`config.mk`:
```
export PLATFORM = ihp-sg13g2
export DESIGN_NAME = membus_initiator_flat
export DESIGN_NICKNAME = d
export VERILOG_FILES = /design/src/rtl/membus_initiator_if.sv /design/src/rtl/membus_initiator.sv /design/src/flat_wrapper.sv
export SDC_FILE = /design/constraint.sdc
export NUM_CORES = 1
export LEC_CHECK = 0
export BUFFER_PORTS_ARGS = -buffer_cell sg13g2_buf_4
export CORE_ASPECT_RATIO = 2
export CORE_MARGIN = 22
export CORE_UTILIZATION = 52
export CTS_BUF_LIST = sg13g2_buf_16
export CTS_CLUSTER_DIAMETER = 120
export DETAILED_ROUTE_END_ITERATION = 12
export GPL_ROUTABILITY_DRIVEN = 0
export PLACE_DENSITY = 0.85
export SLEW_MARGIN = 10
export SYNTH_ARGS = -nofsm -noshare
export SYNTH_HDL_FRONTEND = slang
export SYNTH_SLANG_ARGS = --single-unit
```
`constraint.sdc`:
```
create_clock -name clk -period 1.7 [get_ports clk]
set_input_delay 0.34 -clock clk [delete_from_list [all_inputs] [get_ports clk]]
set_output_delay 0.34 -clock clk [all_outputs]
set_load 0.02 [all_outputs]
```
`src/rtl/membus_initiator_if.sv`:
```
`default_nettype none
// ============================================================================
//  Module      : membus_initiator_if
//  Description : PDP-6 memory bus signal bundle between a processor-side
//                initiator (master) and a memory port (slave).
//  Revision    : 1.0  initial release
// ============================================================================
interface membus_initiator_if;
   logic        mc_rq_cyc;
   logic        mc_rd_rq;
   logic        mc_wr_rq;
   logic [14:0] ma;
   logic [3:0]  sel;
   logic        fmc_select;
   logic [35:0] mb_out;
   logic        mc_wr_rs;
   logic [35:0] mb_in;
   logic        cmc_addr_ack;
   logic        cmc_rd_rs;

   modport master (
      output mc_rq_cyc, mc_rd_rq, mc_wr_rq, ma, sel, fmc_select, mb_out, mc_wr_rs,
      input  mb_in, cmc_addr_ack, cmc_rd_rs
   );

   modport slave (
      input  mc_rq_cyc, mc_rd_rq, mc_wr_rq, ma, sel, fmc_select, mb_out, mc_wr_rs,
      output mb_in, cmc_addr_ack, cmc_rd_rs
   );
endinterface
`default_nettype wire

```
`src/rtl/membus_initiator.sv`:
```
`default_nettype none
// ============================================================================
//  Module      : membus_initiator
//  Description : Processor-side PDP-6 memory bus master. Runs read, write and
//                read-pause-write cycles; flags nonexistent memory when the
//                address acknowledge never arrives.
//  Revision    : 1.0  initial release
// ============================================================================
module membus_initiator #(
   parameter int ACK_TIMEOUT = 1000,
   parameter int RD_WINDOW   = 6,
   parameter int WR_SETUP    = 4,
   parameter int WR_HOLD     = 6
) (
   input  logic                      clk,
   input  logic                      reset,
   input  logic                      cpu_start,
   input  logic                      cpu_rd,
   input  logic                      cpu_wr,
   input  logic [17:0]               cpu_addr,
   input  logic                      cpu_fm_en,
   input  logic [35:0]               cpu_wdata,
   input  logic                      cpu_wr_go,
   output logic                      cpu_busy,
   output logic                      cpu_pause,
   output logic                      cpu_done,
   output logic                      cpu_nxm,
   output logic [35:0]               cpu_rdata,
   membus_initiator_if.master        bus
);

   // One shared timer serves every timed state; size it for the longest one.
   localparam int MAX_A   = (ACK_TIMEOUT > RD_WINDOW) ? ACK_TIMEOUT : RD_WINDOW;
   localparam int MAX_B   = (WR_SETUP > WR_HOLD) ? WR_SETUP : WR_HOLD;
   localparam int MAX_CNT = (MAX_A > MAX_B) ? MAX_A : MAX_B;
   localparam int CW      = $clog2(MAX_CNT + 1);

   localparam logic [CW-1:0] ACK_LAST   = CW'(ACK_TIMEOUT - 1);
   localparam logic [CW-1:0] RD_LAST    = CW'(RD_WINDOW - 1);
   localparam logic [CW-1:0] SETUP_LAST = CW'(WR_SETUP - 1);
   localparam logic [CW-1:0] HOLD_LAST  = CW'(WR_HOLD - 1);

   localparam logic [3:0] S_IDLE   = 4'd0;
   localparam logic [3:0] S_RQ     = 4'd1;
   localparam logic [3:0] S_RWAIT  = 4'd2;
   localparam logic [3:0] S_RSTRB  = 4'd3;
   localparam logic [3:0] S_RDONE  = 4'd4;
   localparam logic [3:0] S_PAUSE  = 4'd5;
   localparam logic [3:0] S_WSETUP = 4'd6;
   localparam logic [3:0] S_WRS    = 4'd7;
   localparam logic [3:0] S_WHOLD  = 4'd8;

   logic [3:0]    state_q, state_d;
   logic [CW-1:0] cnt_q, cnt_d;
   logic          rd_q, rd_d;
   logic          wr_q, wr_d;
   logic [14:0]   ma_q, ma_d;
   logic [3:0]    sel_q, sel_d;
   logic          fmc_q, fmc_d;
   logic [35:0]   wdata_q, wdata_d;
   logic [35:0]   rdata_q, rdata_d;

   logic fm_hit;
   logic driving;

   // Low sixteen addresses go to fast memory only when it is enabled.
   assign fm_hit  = cpu_fm_en && (cpu_addr < 18'd16);
   assign driving = (state_q == S_WSETUP) || (state_q == S_WRS) || (state_q == S_WHOLD);

   // Next-state, latch and timer logic for the bus cycle sequencer.
   always_comb begin
      state_d = state_q;
      rd_d    = rd_q;
      wr_d    = wr_q;
      ma_d    = ma_q;
      sel_d   = sel_q;
      fmc_d   = fmc_q;
      wdata_d = wdata_q;
      rdata_d = rdata_q;
      cnt_d   = cnt_q;

      case (state_q)
         S_IDLE: begin
            if (cpu_start && (cpu_rd || cpu_wr)) begin
               state_d = S_RQ;
               rd_d    = cpu_rd;
               wr_d    = cpu_wr;
               ma_d    = cpu_addr[14:0];
               sel_d   = {cpu_addr[17:15], fm_hit};
               fmc_d   = fm_hit;
               rdata_d = '0;
            end
         end
         S_RQ: begin
            if (bus.cmc_addr_ack) begin
               if (!rd_q)
                  state_d = S_WSETUP;
               else if (bus.cmc_rd_rs)
                  state_d = S_RSTRB;   // restart arrived together with the ack
               else
                  state_d = S_RWAIT;
            end else if (cnt_q == ACK_LAST) begin
               state_d = S_IDLE;       // nonexistent memory
            end
         end
         S_RWAIT: begin
            if (bus.cmc_rd_rs)
               state_d = S_RSTRB;
         end
         S_RSTRB: begin
            rdata_d = rdata_q | bus.mb_in;
            if (cnt_q == RD_LAST)
               state_d = S_RDONE;
         end
         S_RDONE: begin
            state_d = wr_q ? S_PAUSE : S_IDLE;
         end
         S_PAUSE: begin
            if (cpu_wr_go)
               state_d = S_WSETUP;
         end
         S_WSETUP: begin
            if (cnt_q == SETUP_LAST)
               state_d = S_WRS;
         end
         S_WRS: begin
            state_d = S_WHOLD;
         end
         S_WHOLD: begin
            if (cnt_q == HOLD_LAST)
               state_d = S_IDLE;
         end
         default: begin
            state_d = S_IDLE;
         end
      endcase

      // Write data is captured once, on the way into the setup phase.
      if ((state_d == S_WSETUP) && (state_q != S_WSETUP))
         wdata_d = cpu_wdata;

      // Timer restarts on every state change and saturates otherwise.
      if (state_d != state_q)
         cnt_d = '0;
      else if (cnt_q != '1)
         cnt_d = cnt_q + 1'b1;
   end

   // State and latch registers with synchronous reset.
   always_ff @(posedge clk) begin
      if (reset) begin
         state_q <= S_IDLE;
         cnt_q   <= '0;
         rd_q    <= 1'b0;
         wr_q    <= 1'b0;
         ma_q    <= '0;
         sel_q   <= '0;
         fmc_q   <= 1'b0;
         wdata_q <= '0;
         rdata_q <= '0;
      end else begin
         state_q <= state_d;
         cnt_q   <= cnt_d;
         rd_q    <= rd_d;
         wr_q    <= wr_d;
         ma_q    <= ma_d;
         sel_q   <= sel_d;
         fmc_q   <= fmc_d;
         wdata_q <= wdata_d;
         rdata_q <= rdata_d;
      end
   end

   // Processor-side status decoded from the state register.
   assign cpu_busy  = (state_q != S_IDLE);
   assign cpu_pause = (state_q == S_PAUSE);
   assign cpu_done  = ((state_q == S_RDONE) && !wr_q) ||
                      ((state_q == S_WHOLD) && (cnt_q == HOLD_LAST));
   assign cpu_nxm   = (state_q == S_RQ) && !bus.cmc_addr_ack && (cnt_q == ACK_LAST);
   assign cpu_rdata = rdata_q;

   // Bus lines are gated by state so that leaving a cycle drops them all.
   assign bus.mc_rq_cyc  = (state_q == S_RQ);
   assign bus.mc_rd_rq   = cpu_busy && rd_q;
   assign bus.mc_wr_rq   = cpu_busy && wr_q;
   assign bus.ma         = cpu_busy ? ma_q : '0;
   assign bus.sel        = cpu_busy ? sel_q : '0;
   assign bus.fmc_select = cpu_busy && fmc_q;
   assign bus.mb_out     = driving ? wdata_q : '0;
   assign bus.mc_wr_rs   = (state_q == S_WRS);

endmodule
`default_nettype wire

```
`src/flat_wrapper.sv`:
```
// flat-port wrapper written by rule: the top's interface ports become plain ports
module membus_initiator_flat 
#(
   parameter int ACK_TIMEOUT = 1000,
   parameter int RD_WINDOW   = 6,
   parameter int WR_SETUP    = 4,
   parameter int WR_HOLD     = 6
)
  (clk, reset, cpu_start, cpu_rd, cpu_wr, cpu_addr, cpu_fm_en, cpu_wdata, cpu_wr_go, cpu_busy, cpu_pause, cpu_done, cpu_nxm, cpu_rdata, bus_mc_rq_cyc, bus_mc_rd_rq, bus_mc_wr_rq, bus_ma, bus_sel, bus_fmc_select, bus_mb_out, bus_mc_wr_rs, bus_mb_in, bus_cmc_addr_ack, bus_cmc_rd_rs);
  membus_initiator_if bus_i ();
  input  logic clk;
  input  logic reset;
  input  logic cpu_start;
  input  logic cpu_rd;
  input  logic cpu_wr;
  input  logic [17:0] cpu_addr;
  input  logic cpu_fm_en;
  input  logic [35:0] cpu_wdata;
  input  logic cpu_wr_go;
  output logic cpu_busy;
  output logic cpu_pause;
  output logic cpu_done;
  output logic cpu_nxm;
  output logic [35:0] cpu_rdata;
  output wire logic [$bits(bus_i.mc_rq_cyc)-1:0] bus_mc_rq_cyc;
  output wire logic [$bits(bus_i.mc_rd_rq)-1:0] bus_mc_rd_rq;
  output wire logic [$bits(bus_i.mc_wr_rq)-1:0] bus_mc_wr_rq;
  output wire logic [$bits(bus_i.ma)-1:0] bus_ma;
  output wire logic [$bits(bus_i.sel)-1:0] bus_sel;
  output wire logic [$bits(bus_i.fmc_select)-1:0] bus_fmc_select;
  output wire logic [$bits(bus_i.mb_out)-1:0] bus_mb_out;
  output wire logic [$bits(bus_i.mc_wr_rs)-1:0] bus_mc_wr_rs;
  input wire logic [$bits(bus_i.mb_in)-1:0] bus_mb_in;
  input wire logic [$bits(bus_i.cmc_addr_ack)-1:0] bus_cmc_addr_ack;
  input wire logic [$bits(bus_i.cmc_rd_rs)-1:0] bus_cmc_rd_rs;
  assign bus_mc_rq_cyc = bus_i.mc_rq_cyc;
  assign bus_mc_rd_rq = bus_i.mc_rd_rq;
  assign bus_mc_wr_rq = bus_i.mc_wr_rq;
  assign bus_ma = bus_i.ma;
  assign bus_sel = bus_i.sel;
  assign bus_fmc_select = bus_i.fmc_select;
  assign bus_mb_out = bus_i.mb_out;
  assign bus_mc_wr_rs = bus_i.mc_wr_rs;
  assign bus_i.mb_in = bus_mb_in;
  assign bus_i.cmc_addr_ack = bus_cmc_addr_ack;
  assign bus_i.cmc_rd_rs = bus_cmc_rd_rs;
  membus_initiator #(.ACK_TIMEOUT(ACK_TIMEOUT), .RD_WINDOW(RD_WINDOW), .WR_SETUP(WR_SETUP), .WR_HOLD(WR_HOLD)) u_core (.clk(clk), .reset(reset), .cpu_start(cpu_start), .cpu_rd(cpu_rd), .cpu_wr(cpu_wr), .cpu_addr(cpu_addr), .cpu_fm_en(cpu_fm_en), .cpu_wdata(cpu_wdata), .cpu_wr_go(cpu_wr_go), .cpu_busy(cpu_busy), .cpu_pause(cpu_pause), .cpu_done(cpu_done), .cpu_nxm(cpu_nxm), .cpu_rdata(cpu_rdata), .bus(bus_i));
endmodule
```
==> impl_results.md, run 1 <==
* Status: finished, violations left
* Failing checks: max-fanout violations
* Synthesized area per cell at 16.79 sq um
* Vias in the first global route at 5153
* IO Pins at 199
* Worst slew pin tran at 0.2763 ns
* Fmax at 611.8 MHz
* Req. time, crit path at 1.79 ns
* CTS tree: built
* Syn-to-layout area delta at 42.48%
* Setup crit end kind: flop
* Non-filler cells, final at 953
* Max cap viols at 0
* Lkg Pwr at 421.7 nW
* CTS Sinks at 107
* Worst skew pair latency at 0.21 ns
* Post-layout util at 75.22%
* Deepest clock path buffer count at 2
* Layout Nets at 1049
* Register area at 0.005251 sq mm
* CTS Buf Count at 17
* Htree depth at 4
* Final ANT Viol Nets at 0
* Post-synth top area share at 50.84%
* Syn. warnings at 1
* Final setup vio count at 0
* Post-Syn Area at 0.01031 sq mm
* Pwr Total at 0.006370 W
* First-pass GRT wire length at 36.84 mm
* Detail Placement HPWL at 20.72 mm
* Worst setup SP type: flop
* Port Buffers at 198
* Final hold slack at 0.2840 ns
* Final setup TNS at 0 ns
* Crit path DAT at 1.73 ns
* Inst Count DP at 926
* Total GRT Usage at 9.756%
* Area of the multi-input gates at 0.004418 sq mm
* Die W at 143.6 um
* Pin count of the biggest net entering global routing at 17
* Share of cells above drive strength 1 at 24.97%
* Routed WL per cell at 25.88 um
* Filler cells at 846
* Max-slew violation count at 0
* FF-to-FF setup slack at 0.07 ns
* Seq/Total Area, Yosys at 50.84%
* Critical-path maximum fanout at 8
* Clk_skew at 0.004870 ns
* Cell count after synthesis at 614
* Minimum clock period at 1.635 ns
* Power Density at 433.6 mW/mm^2
* Worst relative slew slack at 88.98%
* Critical path class: reg -> reg
* Routed via count at 5132
* Die footprint at 0.03491 sq mm
* TritonRoute pass-1 iters at 4
* FP Rows at 52
* Max-fanout violation count at 1
* Final period util at 96.15%
* Post-synth top area cell: dfrbpq_1
* Initial Util at 52.80%
* Detailed Route WL at 24.67 mm
* Worst min path class: reg -> reg
* DRC at 0
* Initial DRC Count at 200
* Peak VDD IR at 7.437 mV
* Library cells used by synthesis at 30
* Clk root buf: buf_16
* Initial antenna violation count at 0
* Synth top area cells: dfrbpq_1 51%, nor2b_1 10%, mux2_1 7.7%, a21oi_1 6.2%, nor2_1 3.8%
* Die H at 243.1 um
* Ant. Diodes at 0
* Tapcell Cnt at 0
* Final hold violations at 0
* Via density at 5.385
* CTS clock-pin slew for the worst setup and hold paths at 0.03 ns
* Register bit total from synthesis at 107
* Core area at 0.01953 sq mm
* Grt total ovfl at 0
where the power goes:
group | switching (W) | internal [W]
combinational | 0.000322 | 0.000324
sequential | 0.0000432 | 0.00352
clock | 0.000706 | 0.00145
registers in the layout (all words and copies together), names as in the netlist:
name and flops:
u_core.rd_q 1, u_core.cpu_rdata 36, u_core.state_q 4, u_core.ma_q 15
u_core.wdata_q 36, u_core.wr_q 1, u_core.cnt_q 10, u_core.sel_q 4
logic make-up (layout without fill, tap and decap cells):
kind of cell	after synthesis	in the layout	share of synthesized area, %
other cells	1	107	0.07039
buf+inv	64	297	6.493
simple gates	310	310	26.73
xor+xnor	2	2	0.2815
flops	107	107	50.84
compound gates	86	86	7.847
mux	44	44	7.742
Yosys cell counts:
cell type,instances
buf_4,8
or4_1,2
a21oi_2,1
dfrbpq_1,107
nand4_1,12
and3_1,4
nand2b_1,7
tiehi,1
nor4_2,2
buf_8,6
buf_2,16
nor2_1,54
nand3_1,3
o21ai_1,7
mux2_1,44
buf_1,23
nand3b_1,1
nor2b_1,114
and2_1,31
and4_1,3
nor4_1,21
nor3_1,5
a21oi_1,70
or2_1,2
inv_1,10
buf_16,1
nand2_1,49
a22oi_1,3
a21o_1,5
xnor2_1,2
metrics by stage:
stage                     setup slack, ns  cell area [sq um]
after global placement             0.1448              13800
final                             0.06547              14690
after detailed placement           0.1041              13800
after global routing             -0.01012              14690
after floorplan                    0.3853              11080
after CTS                       0.0006302              14630
layout by cell type (no fill, tap or decap), types with 14 or more instances in the layout:
cell and n:
a21oi_1 70, and2_1 31, buf_1 56, buf_16 17, buf_4 200, dfrbpq_1 102
inv_1 14, mux2_1 44, nand2_1 49, nor2_1 54, nor2b_1 114, nor4_1 20
tiehi 107
worst paths after layout:
kind | from | endpoint | cells past startpoint
setup reg to reg | u_core.state_q[0] | u_core.wdata_q[34] | 7
hold / removal | u_core.cpu_rdata[31] | u_core.cpu_rdata[31] | 2
setup / recovery | u_core.state_q[0] | u_core.wdata_q[34] | 7
hold reg to reg | u_core.cpu_rdata[31] | u_core.cpu_rdata[31] | 2
worst max-delay path, cell delays in order (launching register included):
cell      delay, ns
dfrbpq_1       0.27
nor2b_1        0.24
and3_1         0.18
a21oi_1        0.09
nor3_1         0.13
buf_2          0.16
buf_1          0.23
mux2_1         0.22
per-layer routing:
layer | GRT usage [%] | vias up | wire length (um)
Metal1 | - | 2695 | -
Metal4 | 0.3072 | 2 | 845
Metal5 | 0 | - | 5
Metal2 | 26.53 | 2271 | 13780
Metal3 | 13.66 | 164 | 10040
final cells by class:
type / instances / area share, %
Clock buffer: 17 / 5.249
Timing Repair Buffer: 265 / 23.08
Multi-Input combinational cell: 442 / 30.07
Tie cell: 107 / 5.286
Clock inverter: 5 / 0.1853
Sequential cell: 107 / 35.74
Inverter: 10 / 0.3829
timing repair:
item / 4_1_cts / 5_1_grt
hold buffers: 0 / 0
pin swaps: 1 / 2
setup buffers: 2 / 3
setup endpoints to repair: 36 / 56
resized for setup: 5 / 12
No activity file was read; power rests on OpenSTA's default activity.
==> inputs of run 2 (changes only) <==
--- a/config.mk
+++ b/config.mk
@@ -6,10 +6,9 @@
 export NUM_CORES = 1
 export LEC_CHECK = 0
 export BUFFER_PORTS_ARGS = -buffer_cell sg13g2_buf_4
-export CORE_ASPECT_RATIO = 2
+export CORE_ASPECT_RATIO = 0.6
 export CORE_MARGIN = 22
 export CORE_UTILIZATION = 52
-export CTS_BUF_LIST = sg13g2_buf_16
 export CTS_CLUSTER_DIAMETER = 120
 export DETAILED_ROUTE_END_ITERATION = 12
 export GPL_ROUTABILITY_DRIVEN = 0
==> run 2 against run 1 <==
The flow still finishes with violations (max-fanout violations). Critical path depth decreased by 1. Design area increased by 0.15%. Non-clock buffer count decreased by 1. Sequential share of layout area decreased by 0.090 points. Register-to-register slack improved by 0.03 ns. Critical endpoint is now bus_mb_out[7]. Combinational power increased by 2%. Sequential cell count unchanged. Critical path type is now reg -> out. Clock power about the same. Highest routed layer unchanged.
==> impl_results.md, run 2 (synthesis results as in run 1) <==
* Pin count of the biggest net entering global routing at 17 (unchanged)
* IO Pins at 199 (unchanged)
* DRC at 0 (unchanged)
* Worst slew pin tran at 0.3025 ns (+0.02614 ns)
* Clk root buf: buf_8
* Worst min path class: in -> reg
* Clk_skew at 0.006867 ns (+0.001997 ns)
* Max cap viols at 0 (unchanged)
* Share of cells above drive strength 1 at 25.53% (+0.55 points)
* Final hold slack at 0.2225 ns (-0.06153 ns)
* Final ANT Viol Nets at 0 (unchanged)
* Worst setup SP type: flop
* Routed WL per cell at 26.93 um (+4.1%)
* Initial antenna violation count at 0 (unchanged)
* Peak VDD IR at 21.57 mV (+190%)
* Die W at 225.8 um (+57%)
* Filler cells at 778 (-8.0%)
* Fmax at 603.9 MHz (-1.3%)
* TritonRoute pass-1 iters at 4 (unchanged)
* Net Sw Frac at 17.15% (+0.33 points)
* CTS Buf Count at 17 (unchanged)
* Final period util at 97.40% (+1.3 points)
* Worst slack at placement at 0.1285 ns (+0.02431 ns)
* RSZ-0062 raised after global routing: yes
* Setup crit end kind: primary output
* Status: finished, violations left
* Core area at 0.01920 sq mm (-1.7%)
* First-pass GRT wire length at 39.15 mm (+6.3%)
* Most common library cell in the layout ignoring fill and taps: buf_4
* Power Density at 431.6 mW/mm^2 (-0.45%)
* Detail Placement HPWL at 21.57 mm (+4.1%)
* Max-slew violation count at 0 (unchanged)
* Minimum clock period at 1.656 ns (+0.02133 ns)
* Final hold violations at 0 (unchanged)
* Die footprint at 0.03456 sq mm (-0.99%)
* Detailed Route WL at 25.64 mm (+3.9%)
* Lkg Pwr at 410.2 nW (-2.7%)
* Area of the multi-input gates at 0.004427 sq mm (+0.21%)
* Routed via count at 5159 (+0.53%)
* Port Buffers at 198 (unchanged)
* Initial DRC Count at 256 (+28%)
* Worst skew pair latency at 0.30 ns (+0.09 ns)
* Syn-to-layout area delta at 42.69%
* Grt total ovfl at 0 (unchanged)
* Total GRT Usage at 9.891% (+0.13 points)
* Ant. Diodes at 0 (unchanged)
* CTS tree: built
* Req. time, crit path at 1.36 ns (-0.43 ns)
* CTS Sinks at 107 (unchanged)
* Crit path DAT at 1.32 ns (-0.41 ns)
* Vias in the first global route at 5539 (+7.5%)
* Sequential share of power at 56.1% (about the same)
* Most frequent cells in the layout: 199 x buf_4, 111 x nor2b_1, 107 x tiehi, 105 x dfrbpq_1, 69 x a21oi_1
* Die H at 153.1 um (-37%)
* Layout Nets at 1048 (-0.095%)
* FP Rows at 28 (-46%)
* Gate power share at 10.4% (+0.3 points)
* Initial Util at 53.69% (+0.90 points)
* Final setup vio count at 0 (unchanged)
* Non-filler cells, final at 952 (-0.10%)
* Failing checks: max-fanout violations
* Critical-path maximum fanout at 7 (-1)
* Critical path class: reg -> out
* Max-fanout violation count at 1 (unchanged)
* Htree depth at 4 (unchanged)
* Sw Pwr at 0.001089 W (+1.7%)
* Clk pwr share at 33.5% (-0.4 points)
* CTS clock-pin slew for the worst setup and hold paths at 0.03 ns (about the same)
* Inst Count DP at 925 (-0.11%)
* Tapcell Cnt at 0 (unchanged)
* Via density at 5.419 (+0.63%)
* Register area at 0.005245 sq mm (-0.10%)
* Final Worst Setup Slack at 0.04414 ns (-0.02133 ns)
* Internal power at 0.005261 W (-0.70%)
* Deepest clock path buffer count at 2 (unchanged)
* Worst relative slew slack at 87.94% (-1.0 points)
-- run 2: per-stage QoR --
| stage | cell area, sq um | TNS, ns | power [W] | utilization (%) |
|---|---|---|---|---|
| 2_1_floorplan | 11080 | 0 | 0.003980 | - |
| 3_3_place_gp | 13810 | 0 | 0.004199 | 71.89 |
| 3_5_place_dp | 13810 | 0 | 0.004231 | 71.89 |
| 4_1_cts | 14630 | -0.002203 | 0.006363 | 76.20 |
| 5_1_grt | 14710 | -0.2594 | 0.006516 | 76.62 |
| 6_report | 14710 | 0 | 0.006350 | 76.62 |
-- run 2: worst max-delay path: stages, from the launching register on --
cell	delay (ns)
dfrbpq_2	0.21
buf_2	0.11
nor4_2	0.19
a21oi_2	0.16
buf_2	0.14
nor2b_1	0.08
buf_4	0.13
-- run 2: final timing paths --
| path | startpoint | end | slack [ns] | cells after the start |
|---|---|---|---|---|
| max | u_core.state_q[1] | bus_mb_out[7] | 0.04 | 6 |
| min | cpu_addr[1] | u_core.ma_q[1] | 0.22 | 3 |
| max reg2reg | u_core.state_q[2] | u_core.wdata_q[34] | 0.10 | 8 |
| min reg2reg | u_core.cpu_rdata[31] | u_core.cpu_rdata[31] | 0.29 | 2 |
-- run 2: area by class of cell --
| class | count | area share [%] |
|---|---|---|
| Multi-Input combinational cell | 442 | 30.09 |
| Sequential cell | 107 | 35.65 |
| Tie cell | 107 | 5.278 |
| Inverter | 10 | 0.3823 |
| Clock buffer | 17 | 5.093 |
| Clock inverter | 5 | 0.1850 |
| Timing Repair Buffer | 264 | 23.32 |
-- run 2: routing by layer --
| layer | vias up | GRT usage (%) | routed length [um] |
|---|---|---|---|
| Metal1 | 2690 | - | - |
| Metal2 | 2349 | 24.39 | 13690 |
| Metal3 | 116 | 16.09 | 11330 |
| Metal4 | 4 | 0 | 588 |
| Metal5 | - | 0 | 42 |
-- run 2: what timing repair did --
item	CTS	global route
pin swaps	1	3
gates resized for setup	8	16
hold buffers	0	0
setup buffers	2	3
setup endpoints to repair	41	43
-- run 2: power by group through the flow --
stage | Clock, W | Combinational, W | Sequential [W]
4_1_cts | 0.00216 | 0.000648 | 0.00356
3_3_place_gp | 0 | 0.000613 | 0.00359
3_5_place_dp | 0 | 0.000639 | 0.00359
6_report | 0.00213 | 0.000662 | 0.00356
2_1_floorplan | 0 | 0.000404 | 0.00358
5_1_grt | 0.00223 | 0.000720 | 0.00357
==> inputs of run 3 (changes only) <==
--- a/config.mk
+++ b/config.mk
@@ -8,11 +8,12 @@
 export BUFFER_PORTS_ARGS = -buffer_cell sg13g2_buf_4
 export CORE_ASPECT_RATIO = 0.6
 export CORE_MARGIN = 22
-export CORE_UTILIZATION = 52
+export CORE_UTILIZATION = 46
+export CTS_BUF_LIST = sg13g2_buf_8
 export CTS_CLUSTER_DIAMETER = 120
 export DETAILED_ROUTE_END_ITERATION = 12
 export GPL_ROUTABILITY_DRIVEN = 0
-export PLACE_DENSITY = 0.85
+export PLACE_DENSITY = 0.76
 export SLEW_MARGIN = 10
 export SYNTH_ARGS = -nofsm -noshare
 export SYNTH_HDL_FRONTEND = slang
==> run 3 against run 2 <==
The flow still finishes with violations (max-fanout violations). Setup slack improved by 0.043 ns. Routed wire length decreased by 2.4%. Power decreased by 12%. Register-to-register slack improved by 0.04 ns. Clock power decreased by 37%. Sequential cell count unchanged. Fmax increased by 2.6%. Clock-buffer cell count unchanged. Utilization decreased by 10 points. Sequential power about the same. Via count decreased by 1.6%. Clock skew decreased by 0.00086 ns. Largest power group unchanged.
==> impl_results.md, run 3 (synthesis results as in run 1) <==
* Core area at 0.02188 sq mm (+14%)
* Syn-to-layout area delta at 40.79%
* Setup crit end kind: primary output
* Power Density at 384.6 mW/mm^2 (-11%)
* Ant. Diodes at 0 (unchanged)
* Pin count of the biggest net entering global routing at 17 (unchanged)
* Final Worst Setup Slack at 0.08679 ns (+0.04264 ns)
* Htree depth at 4 (unchanged)
* CTS Buf Count at 17 (unchanged)
* Layout Nets at 1062 (+1.3%)
* Most frequent cells in the layout: 203 x buf_4, 113 x nor2b_1, 107 x tiehi, 105 x dfrbpq_1, 69 x a21oi_1
* IO Pins at 199 (unchanged)
* Req. time, crit path at 1.36 ns (about the same)
* Post-layout util at 66.34% (-10 points)
* Die footprint at 0.03796 sq mm (+9.8%)
* Initial DRC Count at 244 (-4.7%)
* Die H at 160.0 um (+4.5%)
* Crit-path max cell delay at 0.25 ns (+0.04 ns)
* Initial Util at 47.12% (-6.6 points)
* Most common library cell in the layout ignoring fill and taps: buf_4
* Worst path bufs/invs at 5 (+2)
* CTS tree: built
* Final instance area at 0.01452 sq mm (-1.3%)
* Grt total ovfl at 0 (unchanged)
* Critical-path maximum fanout at 8 (+1)
* Critical path class: reg -> out
* Tapcell Cnt at 0 (unchanged)
* Clk_skew at 0.006009 ns (-0.0008579 ns)
* Worst slew pin tran at 0.2065 ns (-0.09598 ns)
* CTS clock-pin slew for the worst setup and hold paths at 0.03 ns (about the same)
* Clk root buf: buf_8
* Final hold violations at 0 (unchanged)
* Final ANT Viol Nets at 0 (unchanged)
* Via density at 5.256 (-3.0%)
* TritonRoute pass-1 iters at 4 (unchanged)
* Crit path DAT at 1.27 ns (-0.05 ns)
* Detail Placement HPWL at 21.23 mm (-1.6%)
* Initial antenna violation count at 0 (unchanged)
* Final setup TNS at 0 ns (unchanged)
* Vias in the first global route at 5524 (-0.27%)
* Die W at 237.3 um (+5.1%)
* Hold buffers post-CTS at 0 (unchanged)
* Cells along the critical path: inv_2 > nor4_2 > a21oi_2 > buf_8 > buf_8 > buf_4 > nor2b_1 > buf_4
* Area after DPL at 0.01393 sq mm (+0.89%)
* FP Rows at 30 (+7.1%)
* Peak VDD IR at 3.629 mV (-83%)
* Total GRT Usage at 8.927% (-0.96 points)
* Worst skew pair latency at 0.23 ns (-0.07 ns)
* Crit path max-delay cell type: dfrbpq_1
* Worst relative slew slack at 91.76% (+3.8 points)
* Fmax at 619.9 MHz (+2.6%)
* Max cap viols at 0 (unchanged)
* CTS Sinks at 107 (unchanged)
* Lkg Pwr at 564.7 nW (+38%)
* Final setup vio count at 0 (unchanged)
* Share of cells above drive strength 1 at 25.36% (-0.16 points)
* Minimum clock period at 1.613 ns (-0.04264 ns)
* Family with the most delay on the worst path: buffers and inverters
* Final period util at 94.89% (-2.5 points)
* Routed WL per cell at 25.92 um (-3.8%)
* Max-fanout violation count at 1 (unchanged)
* Max-slew violation count at 0 (unchanged)
* Worst setup SP type: flop
* Pwr Total at 0.005583 W (-12%)
* Deepest clock path buffer count at 2 (unchanged)
* RSZ-0062 raised after global routing: no
* Worst min path class: in -> reg
* Failing checks: max-fanout violations
* Worst slack at placement at 0.1309 ns (+0.002388 ns)
* First-pass GRT wire length at 38.79 mm (-0.92%)
* Routed via count at 5077 (-1.6%)
* Detailed Route WL at 25.04 mm (-2.4%)
* DRC at 0 (unchanged)
* Port Buffers at 198 (unchanged)
* Status: finished, violations left
## run 3: changes by cell type in the layout (fill, tap and decap cells not counted), sizes merged
cell  delta
buf     +14
## run 3: per-layer routing
metal	vias to the layer above	wire length (um)	track usage, %
Metal3	97	11250	14.78
Metal1	2719	-	-
Metal4	0	429	0
Metal5	-	0	0
Metal2	2261	13360	21.58
## run 3: worst reg2reg max path, delay by kind of cell (launching register included)
family	cells	stage delay [ns]
AND/OR/NAND/NOR	3	0.55
multiplexers	1	0.21
AO/OA/AOI/OAI	1	0.10
buffers and inverters	2	0.31
flip-flops	1	0.26
## run 3: power breakdown
group	switching, W	internal [W]	total (W)
combinational	0.000330	0.000346	0.000676
sequential	0.0000448	0.00351	0.00356
clock	0.000609	0.000738	0.00135
## run 3: path summary, 6_finish.rpt
path | from | endpoint | slack, ns | depth (start not counted)
max | u_core.state_q[3] | bus_mb_out[14] | 0.09 | 8
min | reset | u_core.state_q[0] | 0.28 | 2
max reg2reg | u_core.state_q[0] | u_core.wdata_q[34] | 0.14 | 7
min reg2reg | u_core.cpu_rdata[7] | u_core.cpu_rdata[7] | 0.28 | 2
## run 3: stage by stage
stage,hold WS [ns],instances
global placement,0.2728,930
floorplan,0.2766,720
CTS,0.2623,963
global route,0.2581,966
finish,0.2775,966
detailed placement,0.2787,930
## run 3: area by class of cell
cell class / instances / area (sq um)
Fill cell: 1095 / 7365
Clock buffer: 17 / 401.0
Clock inverter: 5 / 27.22
Tie cell: 107 / 776.6
Timing Repair Buffer: 278 / 3589
Multi-Input combinational cell: 442 / 4422
Sequential cell: 107 / 5245
Inverter: 10 / 56.25
## run 3: timing repair
action,CTS,global route
endpoints found under the setup margin,34,34
resized for setup,5,7
endpoints found under the hold margin,0,0
setup buffers,11,6
cloned,0,0
pin swaps,1,2
